This design was run with a modified .lib file in place of the original IHP SG13G2 PDK's. Gate delays, capacitances and power were changed (see the excerpt below), so these are not the results of the original IHP SG13G2. The PDK's .lef, .gds and wire RC files are unchanged.

===== config.mk =====
export PLATFORM = ihp-sg13g2
export DESIGN_NAME = johnson_counter
export DESIGN_NICKNAME = d
export VERILOG_FILES = /design/src/rtl/johnson_counter_pkg.sv /design/src/rtl/johnson_counter_dff.sv /design/src/rtl/johnson_counter.sv
export SDC_FILE = /design/constraint.sdc
export NUM_CORES = 1
export LEC_CHECK = 0
export BUFFER_PORTS_ARGS = -buffer_cell sg13g2_buf_2
export CAP_MARGIN = 15
export CORE_AREA = 20 20 83 86
export CTS_CLUSTER_SIZE = 6
export DETAILED_ROUTE_END_ITERATION = 6
export DIE_AREA = 0 0 103 106
export LIB_FILES = /design/modified/sg13g2_stdcell_typ_1p20V_25C.lib
export PLACE_DENSITY = 0.37
export SYNTH_ARGS = -nofsm -noshare
export SYNTH_HDL_FRONTEND = slang
export SYNTH_SLANG_ARGS = --single-unit

===== constraint.sdc =====
create_clock -name clk -period 0.8 [get_ports clk]
set_input_delay 0.16 -clock clk [delete_from_list [all_inputs] [get_ports clk]]
set_output_delay 0.16 -clock clk [all_outputs]
set_load 0.05 [all_outputs]

===== src/rtl/johnson_counter_pkg.sv =====
// Shared helpers for the Johnson counter: legality test and sequence period.
package johnson_counter_pkg;

    localparam int unsigned MAX_N = 64;

    function automatic int unsigned period(input int unsigned n);
        return 2 * n;
    endfunction

    // Legal when the low n bits are a low-ones mask (0..01..1, including 0)
    // or their complement is one (1..10..0).
    function automatic logic is_johnson(input logic [MAX_N-1:0] v, input int unsigned n);
        logic [MAX_N-1:0] mask;
        logic [MAX_N-1:0] lo;
        logic [MAX_N-1:0] hi;
        mask = (n >= MAX_N) ? '1 : ((MAX_N'(1) << n) - MAX_N'(1));
        lo   = v & mask;
        hi   = ~v & mask;
        return ((lo & (lo + MAX_N'(1))) == '0) || ((hi & (hi + MAX_N'(1))) == '0);
    endfunction

endpackage


===== src/rtl/johnson_counter_dff.sv =====
// 1-bit rising-edge D flip-flop with synchronous active-high reset to 0.
module d_flipflop (
    input  logic clk,
    input  logic reset,
    input  logic d,
    output logic q
);

    always_ff @(posedge clk) begin
        if (reset) begin
            q <= 1'b0;
        end else begin
            q <= d;
        end
    end

endmodule


===== src/rtl/johnson_counter.sv =====
// N-bit Johnson (twisted-ring) counter with wrap flag and illegal-code recovery.
module johnson_counter
    import johnson_counter_pkg::*;
#(
    parameter int unsigned N = 8
) (
    input  logic         clk,
    input  logic         reset,
    input  logic         en,
    output logic [N-1:0] q,
    output logic         wrap,
    output logic         illegal
);

    logic [N-1:0] q_d;

    assign illegal = ~is_johnson(MAX_N'(q), N);
    assign wrap    = en && (q == {1'b1, {(N-1){1'b0}}});

    // Reset lives in the flops; correction to 0 outranks the shift.
    always_comb begin
        q_d = q;
        if (en) begin
            if (illegal) begin
                q_d = '0;
            end else begin
                q_d = {q[N-2:0], ~q[N-1]};
            end
        end
    end

    for (genvar i = 0; i < N; i++) begin : g_ff
        d_flipflop u_ff (
            .clk   (clk),
            .reset (reset),
            .d     (q_d[i]),
            .q     (q[i])
        );
    end

endmodule


===== ihp-sg13g2_excerpts/config.mk =====
# Excerpt of ihp-sg13g2/config.mk
# The design's config.mk overrides what is set with ?=.
export DONT_USE_CELLS += \
sg13g2_lgcp_1 \
sg13g2_sighold \
sg13g2_slgcp_1 \
sg13g2_dfrbp_2
export IO_PLACER_V ?= Metal2
export IO_PLACER_H ?= Metal3
export CORE_MARGIN ?= 17.5
export PLACE_DENSITY ?= 0.65
export MIN_ROUTING_LAYER    ?= Metal2
export MAX_ROUTING_LAYER    ?= Metal5

===== ihp-sg13g2_excerpts/tech.lef =====
# Excerpt of ihp-sg13g2/lef/sg13g2_tech.lef
LAYER Metal2
  TYPE ROUTING ;
  DIRECTION VERTICAL ;
  PITCH 0.48 ;
  WIDTH 0.20 ;
END Metal2
LAYER Metal3
  TYPE ROUTING ;
  DIRECTION HORIZONTAL ;
  PITCH 0.42 ;
  WIDTH 0.20 ;
END Metal3
LAYER Metal4
  TYPE ROUTING ;
  DIRECTION VERTICAL ;
  PITCH 0.48 ;
  WIDTH 0.20 ;
END Metal4
LAYER Metal5
  TYPE ROUTING ;
  DIRECTION HORIZONTAL ;
  PITCH 0.42 ;
  WIDTH 0.20 ;
END Metal5
# Excerpt of ihp-sg13g2/lef/sg13g2_stdcell.lef
SITE CoreSite
  CLASS CORE ;
  SIZE 0.48 BY 3.78 ;
END CoreSite

===== ihp-sg13g2_excerpts/setRC.tcl =====
# Excerpt of ihp-sg13g2/setRC.tcl
# Resistance in kohm and capacitance in pF, per um of wire. Final timing uses extracted values instead.
set_layer_rc -layer Metal2 -resistance 2.53519E-03 -capacitance 1.69121E-04
set_layer_rc -layer Metal3 -resistance 1.54329E-03 -capacitance 1.82832E-04
set_layer_rc -layer Metal4 -resistance 6.31424E-04 -capacitance 1.66454E-04
set_layer_rc -layer Metal5 -resistance 6.84051E-04 -capacitance 8.57431E-05
set_wire_rc -signal -resistance 2.07259E-03 -capacitance 1.73072E-04
set_wire_rc -clock -resistance 2.48603E-03 -capacitance 1.44812E-04

===== ihp-sg13g2_excerpts/modified/cells.lib =====
/* Modified .lib (not the original IHP SG13G2 values) */
/* Excerpt of the modified library that the flow read. Cells: for some kinds of gate, the type with
   the most instances after synthesis of the first run. Some cells of the worst setup path after
   synthesis of the first run are included. Delay tables are given for some arcs of that path, cut
   to the rows and columns near its slews and loads. The other tables are samples, cut to their
   first index points. Everything else is left out. */
/* /design/modified/sg13g2_stdcell_typ_1p20V_25C.lib (modified) */
library (sg13g2_stdcell_typ_1p20V_25C) {
  delay_model : table_lookup;
  capacitive_load_unit (1,pf);
  leakage_power_unit : "1pW";
  time_unit : "1ns";
  voltage_unit : "1V";
  nom_voltage : 1.2;
  power_lut_template (POWER_7x7ds1) {
    variable_1 : input_transition_time;
    variable_2 : total_output_net_capacitance;
  }
  lu_table_template (TIMING_DELAY_7x7ds1) {
    variable_1 : input_net_transition;
    variable_2 : total_output_net_capacitance;
  }
  power_lut_template (passive_POWER_7x1ds1) {
    variable_1 : input_transition_time;
  }
  cell (sg13g2_a21o_1) {
    area : 12.7008;
    cell_leakage_power : 307.094;
    pin (X) {
      direction : "output";
      function : "((A1*A2)+B1)";
      timing () {
        related_pin : "A1";
        timing_sense : positive_unate;
        timing_type : combinational;
        cell_rise (TIMING_DELAY_7x7ds1) {
          index_1 ("0.0186, 0.0966, 0.174");
          index_2 ("0.001, 0.0234, 0.039");
          values ( \
            "0.077538, 0.145402, 0.187654", \
            "0.111977, 0.179961, 0.222193", \
            "0.136384, 0.205446, 0.247711" \
          );
        }
      }
      internal_power () {
        related_pin : "B1";
        rise_power (POWER_7x7ds1) {
          index_1 ("0.0186, 0.0966");
          index_2 ("0.001, 0.0234, 0.039");
          values ( \
            "0.0050972, 0.00543658, 0.00543775", \
            "0.00480683, 0.00509486, 0.00520422" \
          );
        }
      }
    }
    pin (A1) {
      direction : "input";
      capacitance : 0.00228277;
    }
    pin (A2) {
      direction : "input";
      capacitance : 0.00235817;
    }
    pin (B1) {
      direction : "input";
      capacitance : 0.00221057;
    }
  }
  cell (sg13g2_and2_1) {
    area : 9.072;
    cell_leakage_power : 133.482;
    pin (X) {
      direction : "output";
      function : "(A*B)";
      timing () {
        related_pin : "A";
        timing_sense : positive_unate;
        timing_type : combinational;
        cell_rise (TIMING_DELAY_7x7ds1) {
          index_1 ("0.0186, 0.0966");
          index_2 ("0.001, 0.0234");
          values ( \
            "0.0722643, 0.147239", \
            "0.107351, 0.183387" \
          );
        }
      }
      internal_power () {
        related_pin : "B";
        rise_power (POWER_7x7ds1) {
          index_1 ("0.0186, 0.0966");
          index_2 ("0.001, 0.0234");
          values ( \
            "0.0068338, 0.00718577", \
            "0.0066182, 0.00693328" \
          );
        }
      }
    }
    pin (A) {
      direction : "input";
      capacitance : 0.00231373;
    }
    pin (B) {
      direction : "input";
      capacitance : 0.00230787;
    }
  }
  cell (sg13g2_buf_1) {
    area : 7.2576;
    cell_leakage_power : 161.063;
    pin (X) {
      direction : "output";
      function : "A";
      timing () {
        related_pin : "A";
        timing_sense : positive_unate;
        timing_type : combinational;
        cell_rise (TIMING_DELAY_7x7ds1) {
          index_1 ("0.0186, 0.0966");
          index_2 ("0.001, 0.0234, 0.039");
          values ( \
            "0.0328026, 0.0761079, 0.104868", \
            "0.054763, 0.0984905, 0.127298" \
          );
        }
      }
    }
    pin (A) {
      direction : "input";
      capacitance : 0.00187861;
    }
  }
  cell (sg13g2_dfrbpq_1) {
    area : 48.9888;
    cell_leakage_power : 459.464;
    pin (Q) {
      direction : "output";
      function : "IQ";
      timing () {
        related_pin : "CLK";
        timing_sense : non_unate;
        timing_type : rising_edge;
        cell_fall (TIMING_DELAY_7x7ds1) {
          index_1 ("0.0186, 0.0966");
          index_2 ("0.001, 0.0234");
          values ( \
            "0.109542, 0.148474", \
            "0.136245, 0.175266" \
          );
        }
      }
    }
    pin (CLK) {
      direction : "input";
      capacitance : 0.00274198;
      internal_power () {
        rise_power (passive_POWER_7x1ds1) {
          index_1 ("0.0186, 0.0966");
          values ( \
            "0.00773276, 0.00746235" \
          );
        }
      }
    }
    pin (D) {
      direction : "input";
      capacitance : 0.00140542;
    }
    pin (RESET_B) {
      direction : "input";
      capacitance : 0.00503579;
    }
    ff (IQ,IQN) {
      clear : "RESET_B'";
      clocked_on : "CLK";
      next_state : "D";
    }
  }
  cell (sg13g2_inv_1) {
    area : 5.4432;
    cell_leakage_power : 76.2339;
    pin (Y) {
      direction : "output";
      function : "!(A)";
      timing () {
        related_pin : "A";
        timing_sense : negative_unate;
        timing_type : combinational;
        cell_rise (TIMING_DELAY_7x7ds1) {
          index_1 ("0.0186, 0.0966");
          index_2 ("0.001, 0.0234");
          values ( \
            "0.0246776, 0.101876", \
            "0.0478001, 0.152855" \
          );
        }
      }
    }
    pin (A) {
      direction : "input";
      capacitance : 0.00243733;
    }
  }
  cell (sg13g2_mux2_1) {
    area : 18.144;
    cell_leakage_power : 458.191;
    pin (X) {
      direction : "output";
      function : "(!S*A0)+(S*A1)";
      timing () {
        related_pin : "A0";
        timing_sense : positive_unate;
        timing_type : combinational;
        cell_rise (TIMING_DELAY_7x7ds1) {
          index_1 ("0.0186, 0.0966, 0.174");
          index_2 ("0.001, 0.0234, 0.039");
          values ( \
            "0.0816506, 0.154637, 0.200513", \
            "0.118354, 0.191684, 0.23766", \
            "0.14333, 0.217583, 0.263707" \
          );
        }
      }
    }
    pin (A0) {
      direction : "input";
      capacitance : 0.0025303;
    }
    pin (A1) {
      direction : "input";
      capacitance : 0.002625;
    }
    pin (S) {
      direction : "input";
      capacitance : 0.00459578;
    }
  }
  cell (sg13g2_nand2_1) {
    area : 7.2576;
    cell_leakage_power : 82.0581;
    pin (Y) {
      direction : "output";
      function : "!(A*B)";
      timing () {
        related_pin : "A";
        timing_sense : negative_unate;
        timing_type : combinational;
        cell_rise (TIMING_DELAY_7x7ds1) {
          index_1 ("0.0186, 0.0966");
          index_2 ("0.001, 0.0234");
          values ( \
            "0.0188559, 0.072094", \
            "0.0362756, 0.107496" \
          );
        }
      }
    }
    pin (A) {
      direction : "input";
      capacitance : 0.00268391;
    }
    pin (B) {
      direction : "input";
      capacitance : 0.00276965;
    }
  }
  cell (sg13g2_nor2_1) {
    area : 7.2576;
    cell_leakage_power : 78.7773;
    pin (Y) {
      direction : "output";
      function : "!(A+B)";
    }
    pin (A) {
      direction : "input";
      capacitance : 0.0026758;
    }
    pin (B) {
      direction : "input";
      capacitance : 0.00256877;
    }
  }
  cell (sg13g2_nor3_1) {
    area : 9.072;
    pin (Y) {
      direction : "output";
      function : "!(A+B+C)";
      timing () {
        related_pin : "C";
        timing_sense : negative_unate;
        timing_type : combinational;
        cell_rise (TIMING_DELAY_7x7ds1) {
          index_1 ("0.0186, 0.0966");
          index_2 ("0.039, 0.0648");
          values ( \
            "0.325789, 0.513004", \
            "0.35065, 0.538379" \
          );
        }
      }
    }
    pin (A) {
      direction : "input";
      capacitance : 0.00264966;
    }
    pin (B) {
      direction : "input";
      capacitance : 0.00265959;
    }
    pin (C) {
      direction : "input";
      capacitance : 0.00255091;
    }
  }
  cell (sg13g2_o21ai_1) {
    area : 9.072;
    cell_leakage_power : 191.226;
    pin (Y) {
      direction : "output";
      function : "!((A1+A2)*B1)";
      timing () {
        related_pin : "A1";
        timing_sense : negative_unate;
        timing_type : combinational;
        cell_rise (TIMING_DELAY_7x7ds1) {
          index_1 ("0.0186, 0.0966, 0.174");
          index_2 ("0.001, 0.0234, 0.039");
          values ( \
            "0.0808782, 0.270589, 0.400491", \
            "0.115371, 0.309799, 0.440043", \
            "0.1378, 0.343356, 0.474077" \
          );
        }
      }
    }
    pin (A1) {
      direction : "input";
      capacitance : 0.00340527;
    }
    pin (A2) {
      direction : "input";
      capacitance : 0.00337401;
    }
    pin (B1) {
      direction : "input";
      capacitance : 0.00324173;
    }
  }
  cell (sg13g2_or2_1) {
    area : 9.072;
    cell_leakage_power : 149.363;
    pin (X) {
      direction : "output";
      function : "(A+B)";
      timing () {
        related_pin : "A";
        timing_sense : positive_unate;
        timing_type : combinational;
        cell_fall (TIMING_DELAY_7x7ds1) {
          index_1 ("0.0186, 0.0966, 0.174");
          index_2 ("0.001, 0.0234");
          values ( \
            "0.0843828, 0.143212", \
            "0.1111, 0.170678", \
            "0.129761, 0.190871" \
          );
        }
      }
    }
    pin (A) {
      direction : "input";
      capacitance : 0.00214781;
    }
    pin (B) {
      direction : "input";
      capacitance : 0.00199849;
    }
  }
  cell (sg13g2_or4_1) {
    area : 14.5152;
    pin (X) {
      direction : "output";
      function : "(A+B+C+D)";
      timing () {
        related_pin : "C";
        timing_sense : positive_unate;
        timing_type : combinational;
        cell_fall (TIMING_DELAY_7x7ds1) {
          index_1 ("0.0186, 0.0966, 0.174");
          index_2 ("0.001, 0.0234, 0.039");
          values ( \
            "0.151277, 0.230118, 0.268152", \
            "0.174597, 0.25402, 0.291899", \
            "0.19404, 0.27424, 0.312165" \
          );
        }
      }
    }
    pin (A) {
      direction : "input";
      capacitance : 0.00225143;
    }
    pin (B) {
      direction : "input";
      capacitance : 0.00217252;
    }
    pin (C) {
      direction : "input";
      capacitance : 0.00214402;
    }
    pin (D) {
      direction : "input";
      capacitance : 0.00207259;
    }
  }
  cell (sg13g2_tiehi) {
    area : 7.2576;
    cell_leakage_power : 103.358;
    pin (L_HI) {
      direction : "output";
      function : "1";
    }
  }
}

(results with the modified .lib)
**Use of the excerpt's cells after synthesis of the first run**

Cells by type:

| cell type | count | area of all instances (um^2) |
|---|---|---|
| and2_1 | 9 | 81.6 |
| dfrbpq_1 | 8 | 391.9 |
| buf_1 | 8 | 58.1 |
| a21o_1 | 7 | 88.9 |
| nand2_1 | 4 | 29.0 |
| inv_1 | 4 | 21.8 |
| o21ai_1 | 3 | 27.2 |
| or2_1 | 2 | 18.1 |
| nor2_1 | 2 | 14.5 |
| mux2_1 | 1 | 18.1 |
| or4_1 | 1 | 14.5 |
| nor3_1 | 1 | 9.1 |
| tiehi | 1 | 7.3 |
| types not in the excerpt (5) | 6 | 65.3 |
| all cells | 57 | 845.5 |

**Cell delays on the worst setup path before layout of the first run**

Ideal clock, no wire load.

- Kind: register to output
- Clock arrival at the launching flip-flop: 0.0000 ns

Arcs:

| cell type | arc | transitions | input transition (ns) | fanout | load (pF) | cell delay (ns) |
|---|---|---|---|---|---|---|
| dfrbpq_1 | CLK to Q | rise to fall | 0.0000 | 5 | 0.0113 | 0.1210 |
| or2_1 | A to X | fall to fall | 0.0312 | 3 | 0.0073 | 0.1053 |
| or4_1 | C to X | fall to fall | 0.0370 | 1 | 0.0025 | 0.1620 |
| nor3_1 | C to Y | fall to rise | 0.0368 | 1 | 0.0500 | 0.4115 |

- Arrival: 0.7998 ns
- Data required time: 0.6400 ns
- Slack: -0.1598 ns

(results with the modified .lib)
==> results of run 1 <==
-- worst min-delay path, delay by kind of cell --
family,cells,cell delay (ps)
AO/OA/AOI/OAI,1,80
buffers and inverters,1,40
AND/OR/NAND/NOR,1,40
-- final timing paths --
kind             startpoint              to  slack [ps]  cells after the start
min reg2reg  g_ff[0].u_ff.q  g_ff[1].u_ff.q         300                      2
max          g_ff[7].u_ff.q         illegal         -90                      5
max reg2reg  g_ff[7].u_ff.q  g_ff[6].u_ff.q          10                      7
min                      en  g_ff[2].u_ff.q         260                      3
-- through the flow --
step                      setup TNS (ps)  std cells  hold slack (ps)  area [um^2]  total power [uW]
after global routing              -573.0         97            265.5         1216             657.8
after floorplan                   -56.78         64            224.3        907.2             436.0
after global placement            -48.64         90            280.2         1121             461.9
after CTS                         -165.7         97            243.0         1212             640.6
after detailed placement          -49.66         90            284.6         1121             461.4
final                             -141.3         97            255.6         1216             630.5
-- final cells by class --
type                    instances  area [um^2]
fillers                       280         2558
flip-flops and latches          8        399.2
multi-input cells              36        375.6
repair buffers                 37        326.6
tie cells                       8        58.06
clock buffers                   4        34.47
inverters                       4        21.77
-- layer usage --
| layer | wire [um] | vias up |
|---|---|---|
| Metal2 | 958 | 196 |
| Metal1 | - | 257 |
| Metal5 | 0 | - |
| Metal3 | 773 | 4 |
| Metal4 | 5 | 0 |
-- cells in the final DEF, fill, tap and decap left out, drive strengths merged --
cell type,instances
buf,41
and2,9
tiehi,8
dfrbpq,8
a21o,7
nand2,4
inv,4
o21ai,3
nand2b,2
or2,2
nor2,2
a21oi,2
a221oi,1
nand3,1
mux2,1
or4,1
nor3,1
-- power by group --
part	switching, uW	total, uW	internal (uW)
Combinational	44.8	74.2	29.4
Clock	88.8	168	78.7
Sequential	2.96	389	386
-- cells by family after synthesis --
| family | after synthesis | share of synthesized area (%) |
|---|---|---|
| other | 1 | 0.8584 |
| AO/OA/AOI/OAI | 13 | 18.24 |
| buffers and inverters | 12 | 9.442 |
| multiplexers | 1 | 2.146 |
| AND/OR/NAND/NOR | 22 | 22.96 |
| flip-flops | 8 | 46.35 |
-- timing repair --
item | in CTS | in global routing
pin swaps | 9 | 8
resized for setup | 7 | 2
setup buffers | 3 | 2
setup endpoints to repair | 9 | 10
hold buffers | 0 | 0
==> impl_results.md, run 1 <==
- Setup Skew: between 6 and 7 ps
- Synthesized netlist cell count: 57
- Bufs and invs on worst path: 1
- Port Buf Inserts: 12
- Pre-antenna DRT Iters: 4
- Fin. max-slew vios: 0
- Crit. End Element: output port
- Most used DFF post-synth: dfrbpq_1
- # Taps: 0
- DR vias: 457
- Initial DRC Count: 4
- Status: finished with violations
- CTS H-tree depth: 1
- Count leader, synth: and2_1
- First-pass GRT wire length: 2764 um
- Nets: 101
- Worst min path class: in2reg
- CTS Sinks: 8
- PD cells: 518.7 nW/um^2
- Final WS setup: -91.60 ps
- Max FFs per register: 8
- Maximum vdd drop: 2.869 mV
- Layout cell share with drive strength beyond 1: around 27%
- TritonCTS clock tree: done
- Violated checks: setup timing
- Post-synthesis sequential area ratio: 46.35%
- Metal2 Track Usage GR: 6.667%
- Die height: 106 um
- Synth cell types: 18
- Placeable Area: 3774 um^2
- Max stage delay cell, worst path: mux2_1
- Clk pin slew, worst setup/hold paths: 40 ps
- WS Path Type: reg2out
- Post-Place Setup Slack: -12.35 ps
- Vias in the first global route: 452
- Crit start category: flip-flop
- Synth cell count leaders: and2_1 (9), buf_1 (8), dfrbpq_1 (8)
- Root Buffer: buf_2
- Largest net degree at the start of global routing: 9
- Worst path top cell family by delay: simple AND/OR/NAND/NOR gates
- Metal3 Track Usage GR: 3.456%
- Initial antenna violation count: 0
- Yosys top cell by area: dfrbpq_1
- Synth area leaders: dfrbpq_1 (46%), a21o_1 (11%), and2_1 (9.7%)
- Final Setup Violations: 2
- Post-route ant nets: 0
- Metal4 Usage GRT: 0%
- Critical path, cell by cell: mux2_1, and2_1, o21ai_1, and2_2, buf_8
- Max_slew headroom: between 90 and 100%
- Mean Syn Cell Area: 14.83 um^2
- Gr busiest metal: Metal2
- Tightest Pin Transition: 121.6 ps
- Fin util: 32.21%
- Share of the synthesized area in the top cell type: 46.35%
- RSZ-0062 raised after global routing: yes
- WL/cell: about 18 um
- #FFs+latches synth: 8
- Max-fanout violation count: 0
- Total track usage: 2.408%
- Die X: 103 um
- Std cell rows: 16
- Fmax: 1122 MHz
- Largest stage delay, worst path: 150 ps
- I/O pin count: 13
- Worst EP arrival: 730 ps
- DRC Markers: 0
- Synth warn: 1
- DP HPWL: 1364 um
- Worst skew pair latency: about 100 ps
- Final Wtd Congestion: 0.4808
- Largest reg by FF count: g_ff.u_ff.q
- Antenna cells: 0
- CTS buffer count: 3
- Final Hold Viols: 0
- Overflow after GRT: 0
- Number of max-cap violations: 0
- Fin crit share: 111.5%
- DR vias/cell: approximately 4.7
- Post-Syn Area: 845.5 um^2
- Crit-path max FO: 2
- Initial Util: roughly 22%
- Die area: between 10000 and 15000 um^2
- Leakage: ~0.28 uW
- Tmin final: about 890 ps
- Area growth, synth to finish: 43.78%
- Routed WL: 1737 um
- Clock tree buffer depth: 2
- Worst path required time: 640 ps
- Largest regs: g_ff.u_ff.q: 8 flops
No activity file was read; power rests on OpenSTA's default activity.
==> run 2, diff against run 1 <==
--- a/config.mk
+++ b/config.mk
@@ -12,7 +12,6 @@
 export DETAILED_ROUTE_END_ITERATION = 6
 export DIE_AREA = 0 0 103 106
 export LIB_FILES = /design/modified/sg13g2_stdcell_typ_1p20V_25C.lib
-export PLACE_DENSITY = 0.37
 export SYNTH_ARGS = -nofsm -noshare
 export SYNTH_HDL_FRONTEND = slang
 export SYNTH_SLANG_ARGS = --single-unit
==> constraint.sdc (replaced) <==
create_clock -name clk -period 0.9 [get_ports clk]
set_input_delay 0.18 -clock clk [delete_from_list [all_inputs] [get_ports clk]]
set_output_delay 0.18 -clock clk [all_outputs]
set_load 0.05 [all_outputs]
(results with the modified .lib)
==> run 2 against run 1 <==
Critical path depth unchanged. Sequential cell count unchanged. The flow still finishes with violations (setup timing). Via count decreased by 11%.
==> impl_results.md, run 2 (synthesized netlist as in run 1, its figures left out) <==
- Metal2 Track Usage GR: 6.115% (-0.55 points)
- Max FFs per register: 8 (unchanged)
- Most frequent cells in the layout: buf_2 (14), buf_1 (9), and2_1 (8), tiehi (8), a21o_1 (7)
- Worst EP arrival: 730 ps (about the same)
- Gr busiest metal: Metal2
- Setup TNS: -9.936 ps (+131.3 ps)
- Worst path top cell family by delay: simple AND/OR/NAND/NOR gates
- Worst min path class: reg2reg
- # Taps: 0 (unchanged)
- Initial DRC Count: 37 (+33)
- Layout cell share with drive strength beyond 1: 28.40% (+1.6 points)
- WL/cell: 20.93 um (+17%)
- Metal4 Usage GRT: 0% (unchanged)
- Number of max-cap violations: 0 (unchanged)
- Post-route ant nets: 0 (unchanged)
- Root Buffer: buf_2
- Initial antenna violation count: 0 (unchanged)
- First-pass GRT wire length: 2613 um (-5.5%)
- Max stage delay cell, worst path: mux2_1
- Crit-path max FO: 2 (unchanged)
- RSZ-0062 raised after global routing: yes
- Largest reg by FF count: g_ff.u_ff.q
- I/O pin count: 13 (unchanged)
- Violated checks: setup timing
- Die area: 10920 um^2 (unchanged)
- Largest regs: g_ff.u_ff.q: 8 flops
- Final Setup Violations: 1 (-1)
- Commonest non-fill, non-tap cell in the layout: buf_2
- Die height: 106 um (unchanged)
- Overflow after GRT: 0 (unchanged)
- Crit. End Element: output port
- Max_slew headroom: 95.52% (+0.37 points)
- Std cell rows: 16 (unchanged)
- Setup Skew: 1.529 ps (-4.496 ps)
- Post-Place Setup Slack: 62.73 ps (+75.09 ps)
- Die X: 103 um (unchanged)
- DP HPWL: 1263 um (-7.4%)
- Pre-antenna DRT Iters: 2 (-2)
- Final Wtd Congestion: 0.4659 (-3.1%)
- Placeable Area: 3774 um^2 (unchanged)
- Worst skew pair latency: 100 ps (about the same)
- TritonCTS clock tree: done
- Leakage: 0.2963 uW (+6.1%)
- DR vias/cell: 5.037 (+6.9%)
- Fin crit share: 101.1%
- Final Hold Viols: 0 (unchanged)
- Largest stage delay, worst path: 150 ps (about the same)
- Nets: 86 (-15%)
- CTS H-tree depth: 1 (unchanged)
- Maximum vdd drop: 3.379 mV (+18%)
- Port Buf Inserts: 12 (unchanged)
- PD cells: 501.9 nW/um^2 (-3.2%)
- WS Path Type: reg2out
- Status: finished with violations
- Tmin final: 909.9 ps
- Area growth, synth to finish: 28.76%
- Routed WL: 1695 um (-2.4%)
- Clock tree buffer depth: 2 (unchanged)
- DRC Markers: 0 (unchanged)
- Critical path, cell by cell: mux2_1, and2_1, o21ai_1, and2_2, buf_8
- Final WS setup: -9.936 ps (+81.67 ps)
- CTS Sinks: 8 (unchanged)
- Fmax: 1099 MHz
- DR vias: 408 (-11%)
- Bufs and invs on worst path: 1 (unchanged)
- Antenna cells: 0 (unchanged)
- Tightest Pin Transition: 112.3 ps (-9.238 ps)
- Metal3 Track Usage GR: 3.259% (-0.20 points)
- CTS buffer count: 3 (unchanged)
- Max-fanout violation count: 0 (unchanged)
- Total track usage: 2.235% (-0.17 points)
- Vias in the first global route: 402 (-11%)
- Clk pin slew, worst setup/hold paths: 30 ps (about the same)
- Crit start category: flip-flop
- Fin. max-slew vios: 0 (unchanged)
- Initial Util: 22.40% (unchanged)
- Largest net degree at the start of global routing: 9 (unchanged)
- Worst path required time: 720 ps (+80 ps)
-- run 2: changes by cell type in the layout (fill, tap and decap cells not counted) --
cell,previous run,this run
buf_8,2,1
dfrbpq_2,4,3
buf_1,22,9
dfrbpq_1,4,5
a21oi_2,1,2
buf_2,17,14
a21oi_1,1,0
buf_4,0,1
-- run 2: final timing paths --
check                  from              to  slack (ps)  depth (start not counted)
max          g_ff[7].u_ff.q         illegal         -10                          5
min          g_ff[4].u_ff.q  g_ff[5].u_ff.q         250                          1
max reg2reg  g_ff[7].u_ff.q  g_ff[6].u_ff.q          50                          8
min reg2reg  g_ff[4].u_ff.q  g_ff[5].u_ff.q         250                          1
-- run 2: where the power goes --
part | switching (uW) | internal (uW)
combinational | 37.8 | 23.9
sequential | 4.49 | 343
clock | 78.4 | 58.9
total | 121 | 425
-- run 2: stage by stage --
step	util, %	instances	area, um^2	hold slack [ps]	total power [uW]
detailed placement	26.30	73	992.5	256.0	402.1
CTS	27.79	78	1049	258.2	546.7
floorplan	-	64	905.4	224.3	387.3
global route	28.85	81	1089	265.6	575.9
global placement	26.30	73	992.5	255.0	401.6
finish	28.85	81	1089	254.5	546.4
-- run 2: worst register-to-register path: cells and delay by family (launching register included) --
family	cells	stage delay, ps
AOI/OAI and AO/OA	3	220
buffers and inverters	3	170
DFF	1	130
muxes	1	150
and+or+nand+nor	1	90
-- run 2: what timing repair did --
item,CTS,global route
resized for setup,2,5
setup buffers,2,3
setup endpoints to repair,1,9
pin swaps,2,4
hold buffers,0,0
cloned,0,0
-- run 2: final cells by class --
cell class              instances  area [um^2]
multi-input cells              36        381.0
tie cells                       8        58.06
inverters                       4        21.77
repair buffers                 22        203.2
flip-flops and latches          8        397.4
clock buffers                   3        27.22
fillers                       270         2685
-- run 2: metal layers --
| metal | vias up | part of all wire, % | routed length, um |
|---|---|---|---|
| Metal2 | 169 | 58 | 977 |
| Metal5 | - | 0 | 0 |
| Metal3 | 11 | 38 | 645 |
| Metal1 | 228 | - | - |
| Metal4 | 0 | 4.2 | 72 |
